File: src/rtl/up_down_counter_mod.sv
// Modulo up/down counter with run-time step, programmable limit, wrap/saturate,
// parallel load, negate and terminal-count pulse. Optional sticky flags: UP_DOWN_COUNTER_MOD_FLAGS_EN.
module up_down_counter_mod #(
  parameter int N      = 8,
  parameter int STEP_W = 4
) (
  input  logic              i_clk,
  input  logic              i_rst,
  input  logic              i_en,
  input  logic              i_up_down,
  input  logic              i_comp,
  input  logic              i_load,
  input  logic [N-1:0]      i_load_val,
  input  logic [STEP_W-1:0] i_step,
  input  logic [N-1:0]      i_limit,
  input  logic              i_sat,
`ifdef UP_DOWN_COUNTER_MOD_FLAGS_EN
  input  logic              i_clr_flags,
  output logic              o_ovf,
  output logic              o_unf,
`endif
  output logic [N-1:0]      o_y,
  output logic              o_tc,
  output logic              o_at_zero,
  output logic              o_at_limit
);

  localparam logic [N:0] ONE_X = {{N{1'b0}}, 1'b1};

  logic [N-1:0] r_y;
  logic         r_tc;
  logic [N-1:0] w_y_nxt;
  logic         w_tc_nxt;
  logic         w_up_evt;
  logic         w_dn_evt;
  logic [N:0]   w_y_x;
  logic [N:0]   w_lim_x;
  logic [N:0]   w_step_x;
  logic [N:0]   w_eff_x;
  logic [N:0]   w_sum_x;

  // Arithmetic is one bit wider than the counter so sums never overflow.
  always_comb begin
    w_y_x    = {1'b0, r_y};
    w_lim_x  = {1'b0, i_limit};
    w_step_x = {{(N+1-STEP_W){1'b0}}, i_step};
    if (w_step_x > w_lim_x) begin
      w_eff_x = w_lim_x;
    end else begin
      w_eff_x = w_step_x;
    end
    w_sum_x = w_y_x + w_eff_x;
  end

  // Next-state selection with priority load > comp > en.
  always_comb begin
    w_y_nxt  = r_y;
    w_tc_nxt = 1'b0;
    w_up_evt = 1'b0;
    w_dn_evt = 1'b0;
    if (i_load) begin
      if (i_load_val > i_limit) begin
        w_y_nxt = i_limit;
      end else begin
        w_y_nxt = i_load_val;
      end
    end else if (i_comp) begin
      w_y_nxt = ~r_y + {{(N-1){1'b0}}, 1'b1};
    end else if (i_en) begin
      if (w_eff_x == {(N+1){1'b0}}) begin
        w_y_nxt = r_y;
      end else if (r_y > i_limit) begin
        // Out of range: snap to the bound in the direction of travel.
        w_tc_nxt = 1'b1;
        if (i_up_down) begin
          w_y_nxt  = i_limit;
          w_dn_evt = 1'b1;
        end else begin
          w_y_nxt  = {N{1'b0}};
          w_up_evt = 1'b1;
        end
      end else if (!i_up_down) begin
        if (w_sum_x <= w_lim_x) begin
          w_y_nxt = w_sum_x[N-1:0];
        end else begin
          w_tc_nxt = 1'b1;
          w_up_evt = 1'b1;
          if (i_sat) begin
            w_y_nxt = i_limit;
          end else begin
            w_y_nxt = (w_sum_x - (w_lim_x + ONE_X)) ;
          end
        end
      end else begin
        if (w_eff_x <= w_y_x) begin
          w_y_nxt = (w_y_x - w_eff_x);
        end else begin
          w_tc_nxt = 1'b1;
          w_dn_evt = 1'b1;
          if (i_sat) begin
            w_y_nxt = {N{1'b0}};
          end else begin
            w_y_nxt = (w_y_x + w_lim_x + ONE_X - w_eff_x);
          end
        end
      end
    end else begin
      w_y_nxt = r_y;
    end
  end

  // Counter and terminal-count registers.
  always_ff @(posedge i_clk) begin
    if (i_rst) begin
      r_y  <= {N{1'b0}};
      r_tc <= 1'b0;
    end else begin
      r_y  <= w_y_nxt;
      r_tc <= w_tc_nxt;
    end
  end

`ifdef UP_DOWN_COUNTER_MOD_FLAGS_EN
  logic r_ovf;
  logic r_unf;

  // Sticky flags; a set event beats a coincident clear.
  always_ff @(posedge i_clk) begin
    if (i_rst) begin
      r_ovf <= 1'b0;
      r_unf <= 1'b0;
    end else begin
      r_ovf <= w_up_evt | (r_ovf & ~i_clr_flags);
      r_unf <= w_dn_evt | (r_unf & ~i_clr_flags);
    end
  end

  assign o_ovf = r_ovf;
  assign o_unf = r_unf;
`endif

  assign o_y        = r_y;
  assign o_tc       = r_tc;
  assign o_at_zero  = (r_y == {N{1'b0}});
  assign o_at_limit = (r_y == i_limit);

endmodule

File: config.mk
export PLATFORM = asap7
export DESIGN_NAME = up_down_counter_mod
export DESIGN_NICKNAME = d
export VERILOG_FILES = /design/src/rtl/up_down_counter_mod.sv
export SDC_FILE = /design/constraint.sdc
export NUM_CORES = 1
export LEC_CHECK = 0
export BUFFER_PORTS_ARGS = -buffer_cell BUFx2_ASAP7_75t_R
export CORE_ASPECT_RATIO = 0.75
export CORE_MARGIN = 1
export CORE_UTILIZATION = 25
export CORNER = BC
export CTS_CLUSTER_SIZE = 12
export DETAILED_ROUTE_END_ITERATION = 7
export SLEW_MARGIN = 20
export SYNTH_ARGS = -nofsm -noshare
export SYNTH_HDL_FRONTEND = slang
export SYNTH_SLANG_ARGS = --single-unit
File: constraint.sdc
# times in ps, capacitances in fF
create_clock -name i_clk -period 878 [get_ports i_clk]
set_input_delay 175.6 -clock i_clk [delete_from_list [all_inputs] [get_ports i_clk]]
set_output_delay 175.6 -clock i_clk [all_outputs]
set_load 0.5 [all_outputs]
=== Yosys cells after proc, flatten, opt, wreduce, memory -nomap -nowiden ===
Cells that the tools add are included.

* Add/subtract/negate cells: 8
* Order comparisons: 5
* Eq/ne operators: 2
* Muxes and demuxes: 17
* Bitwise gates (word level): 2
* Reduce and logical (&&, ||, !) cells: 5

{| class="wikitable"
|+ Operators with widths
! operator !! number
|-
| 8-bit 2-to-1 mux || 13
|-
| 8-bit by 1-bit adder with 8-bit output, second input constant || 3
|-
| 8-bit subtractor || 3
|-
| 9-bit by 8-bit less-or-equal comparator with 1-bit output || 2
|-
| 8-bit greater-than comparator || 2
|-
| 8-bit by 8-bit adder with 9-bit output || 1
|-
| 9-bit zero test || 1
|-
| 8-bit adder || 1
|-
| 8-bit == test || 1
|-
| 4-bit by 8-bit greater-than comparator with 1-bit output || 1
|-
| 8-bit zero test || 1
|-
| 8-bit NOT || 1
|-
| 5-bit OR reduction || 1
|-
| 1-bit 2-to-1 mux || 4
|-
| 3-bit inequality test, second input constant || 1
|-
| 3-bit nonzero test || 1
|-
| 2-bit AND reduction || 1
|-
| 1-bit NOT || 1
|}

* Flip-flop bits (word level): 9
* Output and inout bits: 11

=== Longest topological paths before layout ===
Gate-level depths: netlist of run 1.

* Depth after elaboration: 12
* Depth in mapped cells: 24

=== Least setup slack after synthesis of run 1 ===
Ideal clock, no wire load.

* Path kind: input-to-reg
* From: input port i_limit[7]
* To: register r_y[3] (netlist: o_y[3])
* Setup time: 14.9 ps
* Arrival: 702.1 ps
* Data required time: 863.1 ps
* Slack: 161.0 ps
* Cell stages on the path: 21
* Buffers on the path: 2
* Path through: BUFx6f -> OR4x1 -> AO21x2 -> AOI211x1 -> AND2x2 -> AO21x1 -> INVx1 -> FAx1 -> FAx1 -> MAJx2 -> AND2x2 -> AO32x1 -> MAJx2 -> MAJx2 -> AO21x1 -> AO222x2 -> BUFx6f -> AO221x1 -> OA211x2 -> OR3x1 -> AOI21x1

* Cells in the longest elaborated chain, start to end: 12
* Elaborated cells on any way between the ends: 24
* Those cells by class: add/sub: 4; order compare: 5; eq/ne: 1; mux: 12; reduce/logical: 2

{| class="wikitable"
|+ RTL lines
! item !! line !! RTL
|-
| start: declaration || 15 || <nowiki>input logic [N-1:0] i_limit,</nowiki>
|-
| 4-bit by 8-bit greater-than comparator with 1-bit output || 47 || <nowiki>if (w_step_x > w_lim_x) begin</nowiki>
|-
| 8-bit 2-to-1 mux || 47 ||
|-
| 8-bit by 8-bit adder with 9-bit output || 52 || <nowiki>w_sum_x = w_y_x + w_eff_x;</nowiki>
|-
| 8-bit subtractor || 91 || <nowiki>w_y_nxt = (w_sum_x - (w_lim_x + ONE_X)) ;</nowiki>
|-
| 8-bit 2-to-1 mux || 88 || <nowiki>if (i_sat) begin</nowiki>
|-
| 8-bit 2-to-1 mux || 83 || <nowiki>if (w_sum_x <= w_lim_x) begin</nowiki>
|-
| 8-bit 2-to-1 mux || 82 || <nowiki>end else if (!i_up_down) begin</nowiki>
|-
| 8-bit 2-to-1 mux || 72 || <nowiki>end else if (r_y > i_limit) begin</nowiki>
|-
| 8-bit 2-to-1 mux || 70 || <nowiki>if (w_eff_x == {(N+1){1'b0}}) begin</nowiki>
|-
| 8-bit 2-to-1 mux || 69 || <nowiki>end else if (i_en) begin</nowiki>
|-
| 8-bit 2-to-1 mux || 67 || <nowiki>end else if (i_comp) begin</nowiki>
|-
| 8-bit 2-to-1 mux || 61 || <nowiki>if (i_load) begin</nowiki>
|-
| end signal: assignment || 115 || <nowiki>r_y <= {N{1'b0}};</nowiki>
|-
| end signal: assignment || 118 || <nowiki>r_y <= w_y_nxt;</nowiki>
|-
| end: declaration || 30 || <nowiki>logic [N-1:0] r_y;</nowiki>
|}

Several ways; a longest one is shown, not always the timed one. The select of a mux whose other input is x is not followed.
A chain may end at the register's enable or synchronous reset.

=== Worst setup path in the final report of run 1 ===
* From: input port i_limit[5]
* To: register r_y[5] (netlist: o_y[5])

The elaborated chain is that of the path after synthesis.

==> impl_results.md, run 1 <==
* Status: finished, final reports clean
* Final setup viols at 0
* Ant diodes at 0
* Placed Cells at approximately 540
* Pleak at 33.37 nW
* Async set or reset register ratio after synthesis at 0
* Reg area at around 2.6 sq um
* Clock skew at ~1.3 ps
* Multi-input gate area at about 42 sq um
* Clock share of power at 0.070
* DRT iter0 DRCs at around 120
* Die Span Y at approximately 14 um
* TritonRoute pass-1 iters at 4
* Max-slew violations at 0
* GPL Wtd Cong at around 0.62
* Mapped Area at between 40 and 50 sq um
* Final hold vios at 0
* Crit Path Max Fanout at 15
* Vias in the first global route at 3,759
* Unique masters post-synth at 44
* Max Fclk at 1.345 GHz
* Number of H-tree levels at 1
* Int Pwr at about 120 uW
* Post-synth top area share at 0.08231
* Clk Latency, worst-skew pair at ~36 ps
* Total Routing Usage GR at 0.06227
* Hold buffers post-CTS at 0
* Pin count of the biggest net entering global routing at 17
* First-pass GRT wire length at between 2000 and 2500 um
* Die W at about 18 um
* Ys flop type: DFFHQNx1
* Maximum vdd drop at 0.6366 mV
* Relative slew slack at 0.6150
* Wire length on M2 at 594 um
* CP Launch Type: input pin
* CTS tree: done
* CP Cell Sequence: BUFx2 > OR4x1 > AO21x2 > AOI211x1 > AND2x2 > AO21x1 > INVx1 > FAx1 > FAx1 > MAJx2 > AND2x2 > AO32x1 > MAJx2 > MAJx2 > AO21x1 > AO222x2 > NAND2x2 > AO221x1 > AOI21x1 > OA211x2
* Mean Syn Cell Area at about 0.11 sq um
* DRC errors left at 0
* Pwr/cell area at about 4300 nW/um^2
* Starting Density at 0.2557
* FF+latch count, synth at 9
* Most frequent cells in the layout: AO21x1, INVx1, BUFx2
* Dpl hpwl at roughly 1100 um
* WL/cell at approximately 2.5 um
* Layout cell share with drive strength beyond 1 at 0.4515
* Slew @ Worst Pin at approximately 120 ps
* Critical Path Most Common Cell: MAJx2
* Worst path slowest cell: FAx1
* Ports at 38
* Synth Net Count at a little under 500
* Sw Ratio at 0.4524
* Post-CTS Setup Bufs at 0
* Clock slew at reported path FFs at about 11 ps
* Clk buf depth at 2
* Critical path class: in2reg
* Total of max-cap violations at 0
* Area contributors post-synth: AO21x1, XNOR2x2, AND2x2
* CTS Buf Count at 3
* Sequential fraction of the synthesis area at 0.05368
* Post-cts sizing count at 0
* PortBufs at 37
* Worst r2r path cells at 15
* WHS Path Cells at 2
* GRT overflow at 0
* M4 routed WL at between 100 and 150 um
* Cells after Synth at roughly 450
* Final period utilization at 0.8466
* WL final at 1328 um
* Sinks on Clock Net at 9
* Fill count at between 800 and 900
* Max incr delay on CP at roughly 92 ps
* Sequential share of power at 0.131
* Setup TNS at 0 ps
* Worst setup EP type: flop
* Synth-to-layout area growth at 5.756%
* Vias post-DR at 4,250
* Logic pwr share at 0.799
* Die area at around 260 sq um
* DR vias/cell at about 7.8
* Slack of the critical path at ~130 ps
* Placement Setup Slack at about 95 ps
* Cell row count at between 40 and 50
* Antenna-violating nets left at 0
* M3 WL post-DR at about 570 um
* Commonest non-fill, non-tap cell in the layout: AO21x1
* Core area at ~190 sq um
* Hold Crit Class: reg2reg
* Final critical-path required period at 743.4 ps
* Switch Pwr at 100.1 uW
* Yosys warns at 1
* Required @ worst endpoint at 911 ps
* Clock root buffer master: BUFx4
* Area leader, netlist: AO21x1
* Fin cells at around 540
* Total Nets Final at a little under 500
* Arrival time at the worst endpoint at just under 800 ps
* RSZ-0062 raised after global routing: false
stage by stage:
step	utilization	power (mW)	area, sq um	hold WS, ps
CTS	0.2704	0.2201	51.70	75.11
global placement	0.2685	0.2034	51.32	73.53
floorplan	-	0.1894	48.89	64.95
detailed placement	0.2685	0.2047	51.32	74.17
global route	0.2704	0.2290	51.70	79.31
finish	0.2704	0.2213	51.70	76.06
cell usage after synthesis (2+ instances only):
| library cell | count |
|---|---|
| OA211x2 | 17 |
| AO211x2 | 3 |
| AND3x1 | 16 |
| BUFx2 | 30 |
| OR5x1 | 2 |
| AOI211x1 | 7 |
| NOR3x1 | 2 |
| XOR2x2 | 9 |
| OA21x2 | 30 |
| AOI21x1 | 20 |
| INVx1 | 40 |
| OR2x2 | 15 |
| MAJx2 | 16 |
| OAI21x1 | 9 |
| OAI22x1 | 3 |
| OA31x2 | 2 |
| AO32x1 | 3 |
| AO22x1 | 3 |
| OA22x2 | 2 |
| XNOR2x2 | 25 |
| AND2x2 | 36 |
| OR4x1 | 10 |
| OR3x1 | 13 |
| BUFx6f | 3 |
| AO221x1 | 9 |
| FAx1 | 11 |
| AND4x1 | 5 |
| OA222x2 | 2 |
| NAND2x1 | 25 |
| NOR2x1 | 12 |
| AO222x2 | 2 |
| AO21x1 | 46 |
| DFFHQNx1 | 9 |
cell type report:
cell class              count  share of cell area
clock buffers               4            0.007332
inverters                  41             0.03497
multi-input cells         363              0.8051
flip-flops and latches      9             0.05076
well taps                  88             0.04963
repair buffers             37             0.05217
logic make-up (layout without fill, tap and decap cells):
kind of cell,after synthesis,count (layout),share of synthesized area
XOR/XNOR,34,34,0.1115
AO/OA/AOI/OAI,162,162,0.3883
adder cells (fa/ha/maj),27,27,0.08888
AND/OR/NAND/NOR,140,140,0.2627
flip-flops,9,9,0.05368
buffers and inverters,76,82,0.09484
path summary, 6_finish.rpt:
| path | slack [ps] | to | start |
|---|---|---|---|
| setup / recovery | 135 | o_y[5] | i_limit[5] |
| hold / removal | 76 | o_y[7] | o_y[7] |
| setup reg to reg | 345 | o_y[5] | o_y[0] |
| hold reg to reg | 76 | o_y[7] | o_y[7] |
worst max-delay path: cells and delay by family:
kind / cells / cell delay, ps
compound gates: 9 / 230
simple gates: 4 / 110
fa+ha+maj: 5 / 214
buf+inv: 2 / 39
metal layers:
metal	up-vias	GRT usage	part of all wire
M2	2371	0.1701	0.45
M5	0	0.006630	0.012
M1	1584	-	-
M4	21	0.01514	0.11
M3	274	0.1102	0.43
M7	-	0	0
M6	0	0	0
state kept, by name (all words and copies together) (netlist names):
register,flops
o_y,8
o_tc,1
power groups by stage:
stage	registers, mW	clock network, mW	logic [mW]
CTS	0.0288	0.0155	0.176
global placement	0.0291	0	0.174
floorplan	0.0204	0	0.169
global route	0.0294	0.0163	0.183
detailed placement	0.0292	0	0.176
finish	0.0289	0.0156	0.177
(Power assumes the default switching activity.)
==> inputs of run 2 (changes only) <==
- clock period: 878 -> 720 ps (I/O delays scaled with it)
==> run 2 against run 1 <==
  * Worst hold slack better by 0.68 ps
  * Non-clock buffer count is 9 higher
  * Global-route usage hardly changed
  * Die area stayed put
  * Clock power is 23% higher
  * Via count is 2.8% higher
  * Combinational power is 23% higher
  * Design area is 1.5% higher
  * Utilization is 0.41 points higher
  * Sequential cell count stayed put
  * Worst setup slack worse by 100 ps
==> impl_results.md, run 2 (same netlist as run 1, synthesis figures left out) <==
* Status: finished, final reports clean (unchanged)
* Final period utilization at 0.9554
* Clock root buffer master: BUFx4 (unchanged)
* WHS Path Cells at 2 (unchanged)
* CTS Buf Count at 3 (unchanged)
* TritonRoute pass-1 iters at 6 (was 4)
* GRT overflow at 0 (unchanged)
* Total Routing Usage GR at 0.06241 (was 0.06227)
* Post-CTS Setup Bufs at 0 (unchanged)
* RSZ-0062 raised after global routing: false (unchanged)
* Post-cts sizing count at 0 (unchanged)
* DR vias/cell at 7.926 (was 7.841)
* Starting Density at 0.2557 (unchanged)
* Hold buffers post-CTS at 0 (unchanged)
* Int Pwr at 148.8 uW (was 121.1 uW)
* Placement Setup Slack at -4.470 ps (was 94.72 ps)
* Clock skew at 1.031 ps (was 1.316 ps)
* Worst r2r path cells at 15 (unchanged)
* DRC errors left at 0 (unchanged)
* Maximum vdd drop at 1.020 mV (was 0.6366 mV)
* Die Span Y at 14.11 um (unchanged)
* Sequential share of power at 0.130 (was 0.131)
* WL/cell at 2.432 um (was 2.450 um)
* Commonest non-fill, non-tap cell in the layout: AO21x1 (unchanged)
* Hold Crit Class: reg2reg (unchanged)
* Min Hold Slack at 76.74 ps (was 76.06 ps)
* Logic pwr share at 0.799 (about the same)
* PortBufs at 37 (unchanged)
* Pin count of the biggest net entering global routing at 17 (unchanged)
* WL final at 1340 um (was 1328 um)
* Slew @ Worst Pin at 124.3 ps (was 123.2 ps)
* Number of H-tree levels at 1 (unchanged)
* Clock share of power at 0.071 (was 0.070)
* HP Start: o_y[7] (unchanged)
* Pwr/cell area at 5173 nW/um^2 (was 4280 nW/um^2)
* Critical path class: in2reg (unchanged)
* Setup TNS at 0 ps (unchanged)
* Clk Latency, worst-skew pair at 36 ps (about the same)
* Total of max-cap violations at 0 (unchanged)
* Max-slew violations at 0 (unchanged)
* Worst R2R End: o_y[5] (unchanged)
* Util after Layout at 0.2746 (was 0.2704)
* CP Launch Type: input pin (unchanged)
* Arrival time at the worst endpoint at 722 ps (was 777 ps)
* Core area at 191.2 sq um (unchanged)
* First-pass GRT wire length at 2050 um (was 2037 um)
* Fill count at 893 (was 881)
* Slack of the critical path at 32.08 ps (was 134.6 ps)
* Clock slew at reported path FFs at 12 ps (was 11 ps)
* GPL Wtd Cong at 0.6046 (was 0.6163)
* Vias post-DR at 4,367 (was 4,250)
* CTS tree: done (unchanged)
* Reg2Reg Setup Slack at 184 ps (was 345 ps)
* Max Fclk at about 1.5 GHz
* Switch Pwr at 122.7 uW (was 100.1 uW)
* Max reg flops at 8 (unchanged)
* Antenna-violating nets left at 0 (unchanged)
* Reg2reg start: o_y[0] (unchanged)
* Final critical-path required period at 687.9 ps
* Pleak at 34.05 nW (was 33.37 nW)
* Total Nets Final at 502 (was 493)
* Worst setup EP type: flop (unchanged)
* Reg area at 2.624 sq um (unchanged)
* Ports at 38 (unchanged)
* Final setup viols at 0 (unchanged)
* DRT iter0 DRCs at 115 (was 117)
* Sinks on Clock Net at 9 (unchanged)
* Dpl hpwl at 1104 um (was 1083 um)
* Worst hold path endpoint: o_y[7] (unchanged)
* Cell row count at 44 (unchanged)
* Die W at 18.15 um (unchanged)
* Synth-to-layout area growth at 7.366% (was 5.756%)
* Final hold vios at 0 (unchanged)
* Multi-input gate area at 41.63 sq um (unchanged)
* Die area at 256.1 sq um (unchanged)
* Ant diodes at 0 (unchanged)
* Crit Path Max Fanout at 15 (unchanged)
* Layout cell share with drive strength beyond 1 at 0.4622 (was 0.4515)
* Relative slew slack at 0.6116 (was 0.6150)
* Clk buf depth at 2 (unchanged)
* Placed Cells at 547 (was 538)
* Most frequent cells in the layout: AO21x1, INVx1, BUFx2 (unchanged)
* Vias in the first global route at 3,809 (was 3,759)
* Sw Ratio at 0.4518 (was 0.4524)
* Fin cells at 551 (was 542)
* Required @ worst endpoint at 754 ps (was 911 ps)
## run 2: cell count changes in the layout (fill, tap and decap cells not counted), sizes merged
cell	delta
BUF	+9
## run 2: worst max-delay path by stage
stage	from	endpoint	cells after the start
after floorplan	i_limit[7]	o_y[3]	21
after global placement	i_limit[7]	o_y[7]	20
after detailed placement	i_limit[7]	o_y[7]	20
after CTS	i_limit[7]	o_y[4]	22
after global routing	i_limit[7]	o_y[4]	22
final	i_limit[7]	o_y[5]	20
## run 2: layout make-up
type | instances | area share
Inverter | 41 | 0.03444
Tap cell | 88 | 0.04889
Clock buffer | 4 | 0.007222
Timing Repair Buffer | 46 | 0.06639
Sequential cell | 9 | 0.05000
Multi-Input combinational cell | 363 | 0.7931
## run 2: worst max-delay path: stages
cell and delay [ps]:
BUFx2 20, OR4x1 39, AO21x2 26, AO211x2 30, AND2x2 21, AO21x1 23, NAND2x1 14, FAx1 33
FAx1 92, MAJx2 45, AND2x2 17, AO32x1 24, MAJx2 21, MAJx2 19, AO21x1 16, AO222x2 42
NAND2x2 27, AO221x1 30, AOI21x1 8, OA211x2 24
## run 2: metrics by stage
stage          total power [mW]  cell area (sq um)
6_report                 0.2715              52.49
5_1_grt                  0.2808              52.49
4_1_cts                  0.2701              52.49
3_5_place_dp             0.2515              52.11
3_3_place_gp             0.2499              52.11
2_1_floorplan            0.2310              48.89
## run 2: layer usage
| layer | up-vias | global-route usage | wire length (um) | part of all wire |
|---|---|---|---|---|
| M1 | 1602 | - | - | - |
| M2 | 2382 | 0.1785 | 581 | 0.43 |
| M3 | 344 | 0.1059 | 560 | 0.42 |
| M4 | 39 | 0.01266 | 179 | 0.13 |
| M5 | 0 | 0.006307 | 19 | 0.014 |
| M6 | 0 | 0 | 0 | 0 |
| M7 | - | 0 | 0 | 0 |
## run 2: power groups by stage
| stage | sequential (mW) | clock, mW | combinational (mW) |
|---|---|---|---|
| 2_1_floorplan | 0.0249 | 0 | 0.206 |
| 3_3_place_gp | 0.0356 | 0 | 0.214 |
| 3_5_place_dp | 0.0357 | 0 | 0.216 |
| 4_1_cts | 0.0352 | 0.0188 | 0.216 |
| 5_1_grt | 0.0359 | 0.0193 | 0.226 |
| 6_report | 0.0354 | 0.0192 | 0.217 |
==> inputs of run 3 (changes only) <==
- SKIP_LAST_GASP: not set -> 1
- clock period: 720 -> 760 ps (I/O delays scaled with it)
==> run 3 against run 2 <==
  * Non-clock buffer count shrank 6
  * Global-route usage fell by 0.088 points
  * Worst hold slack lost 0.57 ps
  * Sequential cell count unchanged
  * Combinational power down 6%
  * Design area shrank 1.0%
  * Critical path type unchanged
  * Largest power group unchanged
  * Highest routed layer unchanged
==> impl_results.md, run 3 (same netlist as run 1, synthesis figures left out) <==
* Most frequent cells in the layout: AO21x1, INVx1, BUFx2 (unchanged)
* Worst r2r path cells at 15 (unchanged)
* Die area at 256.1 sq um (unchanged)
* Worst path depth at 20 (unchanged)
* Worst R2R End: o_y[7] (was o_y[5])
* Vias post-DR at 4,304 (was 4,367)
* Reg2Reg Setup Slack at 228 ps (was 184 ps)
* Max-slew violations at 0 (unchanged)
* Sinks on Clock Net at 9 (unchanged)
* CP Cell Sequence: BUFx2 > OR4x1 > AO21x2 > AO211x2 > AND2x2 > AO21x1 > NAND2x1 > FAx1 > FAx1 > MAJx2 > AND2x2 > AO32x1 > MAJx2 > MAJx2 > AO21x1 > AO222x2 > NAND2x2 > OA211x2 > OA31x2 > OA21x2 (was BUFx2 > OR4x1 > AO21x2 > AO211x2 > AND2x2 > AO21x1 > NAND2x1 > FAx1 > FAx1 > MAJx2 > AND2x2 > AO32x1 > MAJx2 > MAJx2 > AO21x1 > AO222x2 > NAND2x2 > AO221x1 > AOI21x1 > OA211x2)
* Layout cell share with drive strength beyond 1 at 0.4551 (was 0.4622)
* CP Launch Type: input pin (unchanged)
* Total Nets Final at 496 (was 502)
* Pin count of the biggest net entering global routing at 17 (unchanged)
* GPL Wtd Cong at 0.6076 (was 0.6046)
* Critical Path Most Common Cell: MAJx2 (unchanged)
* Synth-to-layout area growth at 6.292% (was 7.366%)
* WL/cell at 2.413 um (was 2.432 um)
* Final hold vios at 0 (unchanged)
* CTS Buf Count at 3 (unchanged)
* Util after Layout at 0.2718 (was 0.2746)
* Total of max-cap violations at 0 (unchanged)
* Worst path slowest cell: FAx1 (unchanged)
* WL final at 1315 um (was 1340 um)
* Status: finished, final reports clean (unchanged)
* Dpl hpwl at 1083 um (was 1104 um)
* Number of H-tree levels at 1 (unchanged)
* Reg area at 2.624 sq um (unchanged)
* Starting Density at 0.2557 (unchanged)
* Antenna-violating nets left at 0 (unchanged)
* Total Routing Usage GR at 0.06153 (was 0.06241)
* Hold buffers post-CTS at 0 (unchanged)
* Final Total Pwr at 255.3 uW (was 271.5 uW)
* Post-cts sizing count at 0 (unchanged)
* Max incr delay on CP at 89 ps (was 92 ps)
* Pwr/cell area at 4914 nW/um^2 (was 5173 nW/um^2)
* Critical path origin: i_limit[5] (was i_limit[7])
* Setup TNS at 0 ps (unchanged)
* Final setup viols at 0 (unchanged)
* Clock skew at 1.156 ps (was 1.031 ps)
* Post-CTS Setup Bufs at 0 (unchanged)
* Clk Latency, worst-skew pair at 36 ps (about the same)
* Ant diodes at 0 (unchanged)
* Final critical-path required period at ~700 ps
* Max Fclk at around 1.4 GHz
* DRT iter0 DRCs at 100 (was 115)
* RSZ-0062 raised after global routing: false (unchanged)
* Hold Crit Class: reg2reg (unchanged)
* Crit Path Max Fanout at 15 (unchanged)
* DR vias/cell at 7.897 (was 7.926)
* Placed Area at 51.58 sq um (was 52.11 sq um)
* Slew @ Worst Pin at 130.4 ps (was 124.3 ps)
* Clock root buffer master: BUFx4 (unchanged)
* Commonest non-fill, non-tap cell in the layout: AO21x1 (unchanged)
* Maximum vdd drop at 0.7279 mV (was 1.020 mV)
* Vias in the first global route at 3,721 (was 3,809)
* Clk buf depth at 2 (unchanged)
* PortBufs at 37 (unchanged)
* Arrival time at the worst endpoint at 728 ps (was 722 ps)
* Cell row count at 44 (unchanged)
* GRT overflow at 0 (unchanged)
* Relative slew slack at 0.5925 (was 0.6116)
* WHS Path Cells at 2 (unchanged)
* Post-route cell area at 51.96 sq um (was 52.49 sq um)
* Crit-path leading delay family: compound AO/OA/AOI/OAI gates (unchanged)
* Pleak at 33.66 nW (was 34.05 nW)
* Die Span Y at 14.11 um (unchanged)
* Multi-input gate area at 41.63 sq um (unchanged)
* First-pass GRT wire length at 2007 um (was 2050 um)
* Required @ worst endpoint at 788 ps (was 754 ps)
* Reg2reg start: o_y[0] (unchanged)
* Fill count at 917 (was 893)
* TritonRoute pass-1 iters at 4 (was 6)
* Core area at 191.2 sq um (unchanged)
* Crit path to: o_y[7] (was o_y[5])
* Clock slew at reported path FFs at 11 ps (was 12 ps)
* Critical path class: in2reg (unchanged)
* Worst setup EP type: flop (unchanged)
* Worst Path Buf+Inv at 1 (unchanged)
* Final period utilization at 0.9201
* Die W at 18.15 um (unchanged)
* Ports at 38 (unchanged)
* DRC errors left at 0 (unchanged)
* CTS tree: done (unchanged)
* Max reg flops at 8 (unchanged)
==> run 3: cell count changes in the layout (fill, tap and decap cells not counted), sizes merged <==
cell and change:
BUF -6
==> run 3: final cells by class <==
| cell class | instances | area share |
|---|---|---|
| Tap cell | 88 | 0.04938 |
| Multi-Input combinational cell | 363 | 0.8011 |
| Sequential cell | 9 | 0.05051 |
| Timing Repair Buffer | 40 | 0.05696 |
| Clock buffer | 4 | 0.007295 |
| Inverter | 41 | 0.03479 |
==> run 3: how the worst min path moves through the flow <==
stage	start	end	slack (ps)
finish	o_y[7]	o_y[7]	76
global route	o_y[7]	o_y[7]	78
CTS	o_y[7]	o_y[7]	75
detailed placement	o_y[0]	o_y[0]	74
global placement	o_y[0]	o_y[0]	75
floorplan	o_y[0]	o_y[0]	65
==> run 3: power breakdown <==
group | internal (mW) | switching (mW)
registers | 0.0214 | 0.0121
clock network | 0.0111 | 0.00688
logic | 0.108 | 0.0962
==> run 3: per-layer routing <==
metal / wire [um] / track usage / share of wire
M4: 171 / 0.01591 / 0.13
M3: 550 / 0.1050 / 0.42
M7: 0 / 0 / 0
M2: 567 / 0.1710 / 0.43
M5: 25 / 0.007600 / 0.019
M6: 0 / 0 / 0
==> run 3: metrics by stage <==
step,instances,hold slack [ps],worst slack [ps]
2_1_floorplan,448,64.95,66.64
3_3_place_gp,541,74.54,34.32
3_5_place_dp,541,73.82,24.21
4_1_cts,545,75.28,66.90
5_1_grt,545,77.54,45.37
6_report,545,76.17,60.69
==> run 3: worst register-to-register path: stages, from the launching register on <==
cell and delay (ps):
DFFHQNx1 67, INVx1 43, NAND2x1 15, FAx1 39
FAx1 94, MAJx2 44, AND2x2 17, AO32x1 24
MAJx2 21, MAJx2 19, AO21x1 15, AO222x2 42
NAND2x2 27, OA211x2 24, OA31x2 19, OA21x2 15
